==> config.mk <==
export PLATFORM = ihp-sg13g2
export DESIGN_NAME = fifo_sync_par
export DESIGN_NICKNAME = d
export VERILOG_FILES = /design/src/rtl/fifo_sync_par.sv
export SDC_FILE = /design/constraint.sdc
export NUM_CORES = 1
export LEC_CHECK = 0
export BUFFER_PORTS_ARGS = -buffer_cell sg13g2_buf_2
export CORE_ASPECT_RATIO = 0.75
export CORE_MARGIN = 24
export CORE_UTILIZATION = 55
export CTS_CLUSTER_SIZE = 5
export DETAILED_ROUTE_END_ITERATION = 6
export PLACE_DENSITY = 0.76
export SLEW_MARGIN = 25
export SYNTH_ARGS = -nofsm -noshare
export SYNTH_HDL_FRONTEND = slang
export SYNTH_SLANG_ARGS = --single-unit
==> constraint.sdc <==
create_clock -name clk -period 4.1 [get_ports clk]
set_input_delay 1.025 -clock clk [delete_from_list [all_inputs] [get_ports clk]]
set_output_delay 1.025 -clock clk [all_outputs]
set_load 0.05 [all_outputs]
==> src/rtl/fifo_sync_par.sv <==
// rtl/fifo_sync_par.sv - parametrised single-clock FIFO with exact count, level flags, sticky errors, parity and FWFT
module fifo_sync_par #(
    parameter int FIFO_WIDTH   = 64,
    parameter int FIFO_DEPTH   = 8,
    parameter int FIFO_BITS    = $clog2(FIFO_DEPTH),
    parameter int AFULL_LEVEL  = FIFO_DEPTH - 1,
    parameter int AEMPTY_LEVEL = 1,
    parameter int FWFT         = 0
) (
    input  logic                  clk,
    input  logic                  reset,
    input  logic [FIFO_WIDTH-1:0] data_in,
    input  logic                  write_n,
    input  logic                  read_n,
    input  logic                  parity_inject,
    input  logic                  clr_err,
    output logic [FIFO_WIDTH-1:0] data_out,
    output logic                  parity_err,
    output logic [FIFO_BITS:0]    fifo_counter,
    output logic                  fifo_full,
    output logic                  fifo_empty,
    output logic                  fifo_afull,
    output logic                  fifo_aempty,
    output logic                  overflow,
    output logic                  underflow
);

    localparam logic [FIFO_BITS:0]   DEPTH_C  = (FIFO_BITS+1)'(FIFO_DEPTH);
    localparam logic [FIFO_BITS:0]   AFULL_C  = (FIFO_BITS+1)'(AFULL_LEVEL);
    localparam logic [FIFO_BITS:0]   AEMPTY_C = (FIFO_BITS+1)'(AEMPTY_LEVEL);
    localparam logic [FIFO_BITS-1:0] PTR_MAX  = FIFO_BITS'(FIFO_DEPTH - 1);

    // Each word carries its even-parity bit in the top position
    logic [FIFO_WIDTH:0]   mem [FIFO_DEPTH];
    logic [FIFO_BITS-1:0]  wr_ptr;
    logic [FIFO_BITS-1:0]  rd_ptr;
    logic [FIFO_BITS:0]    count;
    logic                  rd_acc;
    logic                  wr_acc;
    logic [FIFO_WIDTH:0]   head;
    logic                  head_perr;

    assign rd_acc    = !read_n && (count != '0);
    assign wr_acc    = !write_n && ((count < DEPTH_C) || rd_acc);
    assign head      = mem[rd_ptr];
    assign head_perr = ^head;

    assign fifo_counter = count;
    assign fifo_full    = (count == DEPTH_C);
    assign fifo_empty   = (count == '0);
    assign fifo_afull   = (count >= AFULL_C);
    assign fifo_aempty  = (count <= AEMPTY_C);

    // Storage write; memory is deliberately left out of reset
    always_ff @(posedge clk) begin
        if (wr_acc) begin
            mem[wr_ptr] <= {(^data_in) ^ parity_inject, data_in};
        end
    end

    // Pointers wrap explicitly at FIFO_DEPTH-1 so odd depths work; count tracks net accepts
    always_ff @(posedge clk or posedge reset) begin
        if (reset) begin
            wr_ptr <= '0;
            rd_ptr <= '0;
            count  <= '0;
        end else begin
            if (wr_acc) begin
                wr_ptr <= (wr_ptr == PTR_MAX) ? '0 : wr_ptr + 1'b1;
            end
            if (rd_acc) begin
                rd_ptr <= (rd_ptr == PTR_MAX) ? '0 : rd_ptr + 1'b1;
            end
            case ({wr_acc, rd_acc})
                2'b10:   count <= count + 1'b1;
                2'b01:   count <= count - 1'b1;
                default: count <= count;
            endcase
        end
    end

    // Sticky error flags; a new error in the clearing cycle keeps the flag set
    always_ff @(posedge clk or posedge reset) begin
        if (reset) begin
            overflow  <= 1'b0;
            underflow <= 1'b0;
        end else begin
            if (!write_n && !wr_acc) begin
                overflow <= 1'b1;
            end else if (clr_err) begin
                overflow <= 1'b0;
            end
            if (!read_n && (count == '0)) begin
                underflow <= 1'b1;
            end else if (clr_err) begin
                underflow <= 1'b0;
            end
        end
    end

    generate
        if (FWFT != 0) begin : g_fwft
            assign data_out   = head[FIFO_WIDTH-1:0];
            assign parity_err = !fifo_empty && head_perr;
        end else begin : g_reg
            logic [FIFO_WIDTH-1:0] data_q;
            logic                  perr_q;

            // Registered read: capture the head word and its parity check on each accepted read
            always_ff @(posedge clk or posedge reset) begin
                if (reset) begin
                    data_q <= '0;
                    perr_q <= 1'b0;
                end else if (rd_acc) begin
                    data_q <= head[FIFO_WIDTH-1:0];
                    perr_q <= head_perr;
                end
            end

            assign data_out   = data_q;
            assign parity_err = perr_q;
        end
    endgenerate

endmodule
==> results of run 1 <==
-- tightest hold or removal path, delay by kind of cell (launching register included) --
family	cells	cell delay [ps]
simple gates	1	40
compound gates	1	40
flops	1	170
-- state kept, by name (all words and copies together), names as in the netlist --
signal / cells
wr_ptr: 3
underflow: 1
parity_err: 1
rd_ptr: 3
overflow: 1
mem: 520
data_out: 64
fifo_counter: 4
-- per-layer routing --
layer	global-route usage, %	vias up
Metal5	0	-
Metal1	-	8632
Metal3	16.5	130
Metal2	23.2	7892
Metal4	0.100	0
-- final timing paths --
kind / to / slack (ps) / cells past startpoint
max: parity_err / 1100 / 13
min: mem[3][64] / 280 / 2
max reg2reg: parity_err / 1100 / 13
min reg2reg: mem[3][64] / 280 / 2
max in group asynchronous: data_out[26] / 2190 / 5
min in group asynchronous: data_out[38] / 1130 / 2
-- cell type report --
class,count,area (um^2)
Multi-Input combinational cell,1093,19700
Sequential cell,597,29200
Inverter,6,34.5
Fill cell,3668,28100
Clock buffer,178,8050
Tie cell,520,3770
Timing Repair Buffer,391,3140
-- stage by stage --
step | utilization (%) | setup slack [ps]
floorplan | - | 1510
global placement | 60.7 | 1100
detailed placement | 60.7 | 1080
CTS | 69.5 | 1030
global route | 69.5 | 859
finish | 69.5 | 1100
-- layout by cell type (no fill, tap or decap), types with 4 or more instances in the layout --
cell      instances
buf_1           238
mux4_1          103
buf_16          177
nand2b_1         18
xnor2_1         114
dfrbpq_1        597
nand2b_2          5
inv_1             5
buf_2           151
o21ai_1          34
xor2_1           26
and2_1            4
nor2_1           25
tiehi           520
a221oi_1         11
mux2_1          662
a21oi_1          34
nor2b_1          30
nand2_1          16
-- power breakdown --
| part | total [mW] | internal (mW) | switching, mW |
|---|---|---|---|
| clock | 8.58 | 6.28 | 2.30 |
| sequential | 13.0 | 12.0 | 1.07 |
| combinational | 10.3 | 5.43 | 4.89 |
-- synth_stat cells --
master / n
inv_1: 5
or2_1: 1
nand2b_1: 18
a22oi_1: 1
nand3b_1: 1
nor2b_1: 30
inv_2: 1
buf_8: 22
mux2_1: 662
a21o_1: 2
a21oi_1: 34
nor2_1: 25
tiehi: 1
buf_1: 50
nor3_1: 3
o21ai_1: 34
buf_16: 13
xnor2_1: 114
buf_4: 6
a221oi_1: 11
mux4_1: 103
nand2_1: 16
buf_2: 103
and2_1: 4
nand2b_2: 5
dfrbpq_1: 597
xor2_1: 26
nand3_1: 3
-- cells by family after synthesis --
group	Yosys count	share of synthesized area [%]
flops	597	56.8
simple gates	106	1.78
xor+xnor	140	3.95
buf+inv	200	4.91
mux	765	31.0
compound gates	82	1.58
other cells	1	0.0141
==> results.py, run 1 <==
metrics = {
    "die": {
        "rows": 69,
        "die_w_um": 401,
        "start_util_pct": 55.9,
        "boundaryPins": 145,
        "die_h_um": 313,
        "die_area_mm2": 0.126,
        "n_tap_cell": 0,
        "coreArea_mm2": 0.0920,
    },
    "power": {
        "p_leak_nw": 2350,
        "vdd_ir_drop_max_mv": 19.1,
        "power.total_mw": 31.9,
        "power_density_mw_per_mm2": 500,
    },
    "routing": {
        "antenna_left": 0,
        "wl_per_cell_um": 34.1,
        "firstDrtPassIters": 5,
        "drt-metal2-wl_mm": 50.9,
        "wl_mm": 95.0,
        "wl_metal4_um": 985,
        "drc": 0,
        "vias": 16700,
        "route.metal3.wl_mm": 43.2,
        "first_iter_violations": 611,
        "route.top_layer_used": "Metal4",
        "routed_via_density": 5.98,
    },
    "sta": {
        "drv_fanout": 1,
        "hold_violations": 0,
        "worstMarginPinSlew_ps": 817,
        "slew-limit-headroom_pct": 67.4,
        "skew_ps": 6.32,
        "rsz0062_at_grt": "no",
        "fin_crit_ps": 3000,
        "slew_viol_final": 0,
        "hold_ws_ps": 280,
        "fin_crit_sh_pct": 73.1,
        "setup_viol": 0,
        "tns_ps": 0,
        "fmax_mhz": 334,
    },
    "critical_path": {
        "crit_top_cell": "xnor2_1",
        "crit_slowest_cell": "buf_1",
        "max_stage_delay_ps": 320,
        "critPathTopFamily": "XOR/XNOR gates",
        "r2r-start": "rd_ptr[1]",
        "crit_path_start_kind": "flop",
        "critical_path_arrival_ps": 3260,
        "cp-startpoint": "rd_ptr[1]",
        "critPathCaptureType": "flop",
        "critPathKind": "flop to flop",
        "cp_max_fo": 8,
        "critical_path_required_ps": 4360,
        "crit_chain": "buf_2, buf_1, buf_1, mux4_1, mux2_1, xor2_1, xnor2_1, xnor2_1, xnor2_1, xnor2_1, xnor2_1, xnor2_1, mux2_1",
        "path_buf_inv": 3,
    },
    "logic_synthesis": {
        "synth_area_mm2": 0.0515,
        "synth_area_leaders": "dfrbpq_1 (57%), mux2_1 (23%), mux4_1 (7.6%), xnor2_1 (3.2%), buf_2 (1.8%)",
        "synth_seq_area_share_pct": 56.8,
        "yosysWarnings": 1,
        "ys_ff_latch": 597,
        "synth_top_area_share_pct": 56.8,
        "syn-instance-count": 1891,
        "yosysTopAreaCell": "dfrbpq_1",
        "synth.distinct_cells": 28,
        "syn_avg_cell_area_um2": 27.2,
    },
    "cts": {
        "cts_root_buffer": "buf_16",
        "post_cts_resized": 0,
        "insertion_delay_ps": 380,
        "clk_pin_slew_ps": 20,
        "post-cts-setup-buffer-count": 0,
        "clockBufferDepth": 4,
        "cts-buffers-inserted": 169,
        "h-tree-depth": 5,
        "clock-sinks": 597,
        "ctsHoldBuffers": 0,
        "cts_tree": "built",
    },
    "grt": {
        "grt_max_degree": 17,
        "gr-total-overflow": 0,
        "grt_pass1_wl_mm": 144,
        "grt_util_all_layers_pct": 9.79,
        "antenna_found_initial": 0,
        "grt_pass1_vias": 18800,
    },
    "layout": {
        "fin_nets": 2848,
        "layout-drive-gt1-share_pct": 12.1,
        "diodes": 0,
        "final_area_mm2": 0.0639,
        "areaGrowthSynthToFinish_pct": 24.2,
        "instances_no_fill": 2785,
    },
    "worst_hold_path": {
        "min_path_type": "flop to flop",
        "min_from": "mem[3][64]",
    },
    "placement": {
        "port_buffers": 144,
        "place_area_mm2": 0.0559,
        "dp_cells": 2607,
        "place_congestion": 0.500,
        "post-dp-hpwl_mm": 69.8,
    },
    "run_status": {
        "status": "finished, violations left",
        "violations": "fanout limit",
    },
    "job": {
        "cap_violations": 0,
    },
}
(Power assumes the default switching activity.)
==> run 2: changes to the inputs <==
ABC_AREA = 1   (was unset)
PLACE_DENSITY = 0.78   (was 0.76)
clock period = 2.6 ns   (was 4.1 ns; I/O delays follow)
==> results.py, run 2 <==
metrics = {
    "power": {
        "power_density_mw_per_mm2": 743,
        "power_frac_seq_pct": 39.5,
        "power_switching_mw": 16.0,
        "power_frac_clock_pct": 26.9,
        "intPower_mw": 34.5,
        "vdd_ir_drop_max_mv": 19.7,
        "sw_frac_of_total_pct": 31.7,
        "p_comb_share_pct": 33.6,
        "p_leak_nw": 2390,
    },
    "placement": {
        "place_area_mm2": 0.0598,
        "place_congestion": 0.490,
        "post-dp-hpwl_mm": 89.3,
        "port_buffers": 144,
    },
    "sta": {
        "hold_violations": 0,
        "slew_viol_final": 0,
        "worstMarginPinSlew_ps": 496,
        "fmax_mhz": 408,
        "skew_ps": 8.74,
        "setup_viol": 0,
        "drv_fanout": 1,
        "slew-limit-headroom_pct": 80.2,
        "rsz0062_at_grt": "no",
        "fin_crit_ps": 2450,
        "fin_crit_sh_pct": 94.3,
        "tns_ps": 0,
    },
    "job": {
        "cap_violations": 0,
    },
    "worst_hold_path": {
        "min_from": "mem[5][62]",
        "min_path_type": "flop to flop",
    },
    "critical_path": {
        "critPathKind": "flop to flop",
        "critical_path_required_ps": 2870,
        "r2r-start": "rd_ptr[2]",
        "critical_path_arrival_ps": 2720,
        "cp_max_fo": 8,
        "critPathCaptureType": "flop",
        "crit_path_start_kind": "flop",
        "cp-startpoint": "rd_ptr[2]",
    },
    "die": {
        "die_h_um": 321,
        "n_tap_cell": 0,
        "boundaryPins": 145,
        "coreArea_mm2": 0.0976,
        "start_util_pct": 56.0,
        "rows": 71,
        "die_area_mm2": 0.132,
        "die_w_um": 412,
    },
    "logic_synthesis": {
        "synth.distinct_cells": 32,
        "synth-main-ff-cell": "dfrbpq_1",
        "syn_avg_cell_area_um2": 15.8,
        "synth.most_common_cell": "nand2_1",
        "yosysWarnings": 1,
        "syn-instance-count": 3467,
        "yosys-top-cells-count": "nand2_1 (885), dfrbpq_1 (597), o21ai_1 (541)",
        "synth_area_leaders": "dfrbpq_1 (53%), nand2_1 (12%), o21ai_1 (9.0%), nand3_1 (3.8%), xnor2_1 (2.9%)",
        "synth_seq_area_share_pct": 53.5,
        "synth_area_mm2": 0.0547,
        "yosysTopAreaCell": "dfrbpq_1",
        "ys_ff_latch": 597,
        "synth_top_area_share_pct": 53.5,
    },
    "grt": {
        "grt_pass1_vias": 25900,
        "antenna_found_initial": 0,
        "grt_util_all_layers_pct": 11.5,
        "grt_pass1_wl_mm": 182,
        "gr-total-overflow": 0,
        "grt_max_degree": 17,
    },
    "layout": {
        "multi_input_area_mm2": 0.0214,
        "final_common_cell": "nand2_1",
        "largest_reg_flops": 520,
        "final_cell_mix": "nand2_1 (884), dfrbpq_1 (596), o21ai_1 (541)",
        "areaGrowthSynthToFinish_pct": 24.3,
        "final_area_mm2": 0.0680,
        "seq_area_mm2": 0.0292,
        "diodes": 0,
        "fillers": 4413,
        "fin_nets": 4537,
        "layout-drive-gt1-share_pct": 10.2,
        "top_register": "mem",
    },
    "cts": {
        "h-tree-depth": 5,
        "clock-sinks": 597,
        "cts_tree": "built",
        "clk_pin_slew_ps": 20,
        "insertion_delay_ps": 380,
        "cts_root_buffer": "buf_16",
        "cts-buffers-inserted": 169,
        "clockBufferDepth": 4,
        "ctsHoldBuffers": 0,
    },
    "routing": {
        "wl_per_cell_um": 26.8,
        "first_iter_violations": 1348,
        "antenna_left": 0,
        "wl_mm": 120,
        "drc": 0,
        "vias": 25700,
        "routed_via_density": 5.75,
        "firstDrtPassIters": 5,
    },
    "run_status": {
        "status": "finished, violations left",
        "violations": "fanout limit",
    },
}
==> run 2: cell count changes after synthesis, moves of 103 or more <==
cell,before,now
a21oi_1,34,177
inv_1,5,160
mux2_1,662,1
mux4_1,103,0
nand2_1,16,885
nand2b_1,18,161
nand3_1,3,227
nor2_1,25,169
o21ai_1,34,541
==> run 2: logic make-up after synthesis <==
family                 count (synthesis)  share of synthesized area, %
AO/OA/AOI/OAI                        728                          12.1
other                                  1                        0.0133
multiplexers                           1                        0.0332
flip-flops                           597                          53.5
buffers and inverters                400                          7.33
AND/OR/NAND/NOR                     1598                          23.2
XOR/XNOR                             142                          3.77
==> run 2: power groups by stage <==
stage	clock network, mW	registers, mW	logic, mW
global placement	0	19.9	16.0
finish	13.6	19.9	17.0
floorplan	0	20.2	11.9
global route	14.0	20.2	18.7
CTS	13.6	19.9	16.7
detailed placement	0	19.9	16.4
==> run 2: per-layer routing <==
metal	vias to the layer above	track usage, %	wire length [um]
Metal1	13200	-	-
Metal3	715	19.5	55300
Metal2	11800	26.9	59500
Metal4	10	0.417	4890
Metal5	-	0	99
==> run 2: critical path, stage by stage, from the launching register on <==
cell and delay, ps:
dfrbpq_1 320, buf_2 240, buf_2 190, buf_1 210
a21oi_1 90, nand3_1 60, nand2_1 140, xnor2_1 160
nand2_1 50, nand2_1 130, xnor2_1 130, buf_2 110
nand2_1 60, nand2_1 80, nand2_2 50, nand2_2 110
nand3_1 70, nand3_1 100, nand2_2 40
==> run 2: area by class of cell <==
class / count / area share [%]
inverters: 163 / 1.35
tie cells: 520 / 5.55
repair buffers: 547 / 6.66
clock buffers: 178 / 11.8
flip-flops and latches: 597 / 43.0
multi-input cells: 2469 / 31.5
==> run 2: path summary, 6_finish.rpt <==
path	slack (ps)	end	depth (start not counted)
worst max-delay path	150	parity_err	18
worst min-delay path	280	mem[5][62]	2
worst max register to register	150	parity_err	18
worst min register to register	280	mem[5][62]	2
max in group asynchronous	1330	data_out[52]	4
min in group asynchronous	840	underflow	3
==> run 2: what timing repair did <==
item / in CTS / in global routing
setup endpoints to repair: 0 / 1
resized for setup: 0 / 16
setup buffers: 0 / 4
==> run 2: stage by stage <==
| stage | std cells | total power, mW | utilization, % | setup slack, ps | hold WS (ps) |
|---|---|---|---|---|---|
| 6_report | 4474 | 50.5 | 69.6 | 148 | 285 |
| 5_1_grt | 4474 | 52.9 | 69.6 | 3.46 | 295 |
| 4_1_cts | 4470 | 50.1 | 69.5 | 20.8 | 285 |
| 3_5_place_dp | 4292 | 36.3 | 61.3 | 77.2 | 274 |
| 3_3_place_gp | 4292 | 35.9 | 61.3 | 82.9 | 275 |
| 2_1_floorplan | 3986 | 32.1 | - | 404 | 260 |
==> run 3: changes to the inputs <==
CTS_BUF_LIST = sg13g2_buf_4 sg13g2_buf_8   (was unset)
PLACE_DENSITY = 0.75   (was 0.78)
clock period = 2.44 ns   (was 2.6 ns; I/O delays follow)
==> results.py, run 3 (same netlist as run 2, synthesis figures left out) <==
metrics = {
    "die": {
        "start_util_pct": 56.0,
        "die_h_um": 321,
        "die_w_um": 412,
        "n_tap_cell": 0,
        "boundaryPins": 145,
        "die_area_mm2": 0.132,
        "rows": 71,
        "coreArea_mm2": 0.0976,
    },
    "sta": {
        "fin_crit_ps": 2260,
        "slew_viol_final": 0,
        "setup_viol": 0,
        "worst_slack_ps": 179,
        "fin_crit_sh_pct": 92.7,
        "slew-limit-headroom_pct": 84.0,
        "hold_violations": 0,
        "tns_ps": 0,
        "fmax_mhz": 442,
        "skew_ps": 11.6,
        "worstMarginPinSlew_ps": 402,
        "drv_fanout": 1,
    },
    "power": {
        "power_switching_mw": 15.7,
        "vdd_ir_drop_max_mv": 20.7,
        "power_frac_seq_pct": 44.8,
        "p_leak_nw": 2460,
        "power_frac_clock_pct": 17.7,
        "p_comb_share_pct": 37.6,
        "power_density_mw_per_mm2": 735,
        "intPower_mw": 31.6,
        "sw_frac_of_total_pct": 33.2,
    },
    "critical_path": {
        "r2r_end": "parity_err",
        "r2r-start": "rd_ptr[0]",
        "critPathKind": "flop to flop",
        "crit_end": "parity_err",
        "critical_path_required_ps": 2740,
        "reg2regPathDepth": 23,
        "critical_path_arrival_ps": 2560,
        "cp-startpoint": "rd_ptr[0]",
        "critPathCaptureType": "flop",
        "cp_max_fo": 8,
        "crit_path_start_kind": "flop",
        "r2r_slack_ps": 180,
    },
    "routing": {
        "drc": 0,
        "wl_mm": 114,
        "wl_per_cell_um": 25.6,
        "vias": 25200,
        "first_iter_violations": 1281,
        "routed_via_density": 5.64,
        "antenna_left": 0,
        "firstDrtPassIters": 5,
    },
    "grt": {
        "antenna_found_initial": 0,
        "grt_util_all_layers_pct": 11.1,
        "grt_pass1_vias": 25600,
        "grt_pass1_wl_mm": 175,
        "gr-total-overflow": 0,
        "grt_max_degree": 17,
    },
    "cts": {
        "cts_tree": "built",
        "insertion_delay_ps": 420,
        "clock-sinks": 597,
        "cts-buffers-inserted": 169,
        "clk_pin_slew_ps": 30,
        "clockBufferDepth": 4,
        "cts_root_buffer": "buf_8",
        "h-tree-depth": 5,
    },
    "worst_hold_path": {
        "min_path_type": "flop to flop",
    },
    "layout": {
        "diodes": 0,
        "fin_nets": 4540,
        "areaGrowthSynthToFinish_pct": 17.6,
        "fillers": 4865,
        "layout-drive-gt1-share_pct": 10.6,
        "final_common_cell": "nand2_1",
        "top_register": "mem",
        "largest_reg_flops": 520,
        "final_cell_mix": "nand2_1 (884), dfrbpq_1 (596), o21ai_1 (541)",
    },
    "placement": {
        "post-dp-hpwl_mm": 88.0,
        "place_ws_ps": 54.6,
        "place_congestion": 0.491,
        "port_buffers": 144,
    },
    "run_status": {
        "violations": "fanout limit",
        "status": "finished, violations left",
    },
    "job": {
        "cap_violations": 0,
    },
}
## run 3: area by class of cell
class | count | area (um^2) | area share, %
Timing Repair Buffer | 550 | 4750 | 7.38
Tie cell | 520 | 3770 | 5.87
Multi-Input combinational cell | 2469 | 21400 | 33.3
Inverter | 163 | 920 | 1.43
Clock buffer | 178 | 4200 | 6.53
Sequential cell | 597 | 29200 | 45.5
## run 3: through the flow
step	hold WS (ps)	utilization [%]	cells	power (mW)	area [um^2]
floorplan	260	-	3986	34.2	58500
detailed placement	278	61.4	4298	38.6	60000
global route	291	65.9	4477	49.9	64300
finish	285	65.9	4477	47.3	64300
CTS	287	65.7	4476	47.0	64200
global placement	271	61.4	4297	38.1	60000
## run 3: worst max-delay path: stages (launching register included)
cell and delay, ps:
dfrbpq_2 250, buf_4 160, buf_4 140, buf_2 140
buf_1 150, nand3_1 120, nand2_1 50, nor2b_1 40
nand2_1 30, nand2_1 110, nand2_1 70, nand2_1 90
nand2_1 60, nand2_1 60, nand2_1 60, nand3_1 140
nand2_1 80, nand2b_1 90, nand2_1 50, nand2_1 60
nand2_1 40, nand2b_1 60, nand3_1 50, nand2_2 40
## run 3: metal layers
layer | part of all wire [%] | up-vias | routed length (um) | global-route usage (%)
Metal5 | 0.041 | - | 47 | 0
Metal4 | 2.4 | 7 | 2710 | 0.0223
Metal3 | 48 | 443 | 54400 | 19.5
Metal2 | 50 | 11600 | 57300 | 25.2
Metal1 | - | 13200 | - | -
## run 3: power groups by stage
stage / Combinational, mW / Sequential (mW) / Clock (mW)
5_1_grt: 19.6 / 21.5 / 8.80
3_5_place_dp: 17.4 / 21.2 / 0
4_1_cts: 17.5 / 21.1 / 8.35
6_report: 17.7 / 21.1 / 8.36
3_3_place_gp: 17.0 / 21.2 / 0
2_1_floorplan: 12.7 / 21.6 / 0
## run 3: worst min path at each step
stage | endpoint | startpoint | slack, ps | cells after the start
2_1_floorplan | wr_ptr[1] | wr_ptr[1] | 260 | 1
3_3_place_gp | wr_ptr[1] | wr_ptr[1] | 270 | 1
3_5_place_dp | mem[5][9] | mem[5][9] | 280 | 2
4_1_cts | mem[5][9] | mem[5][9] | 290 | 2
5_1_grt | underflow | clr_err | 290 | 2
6_report | mem[4][33] | mem[4][33] | 290 | 2
## run 3: repair_timing
item                       4_1_cts  5_1_grt
setup buffers                    0        1
hold buffers                     0        0
setup endpoints to repair        0        1
gates resized for setup          0       37
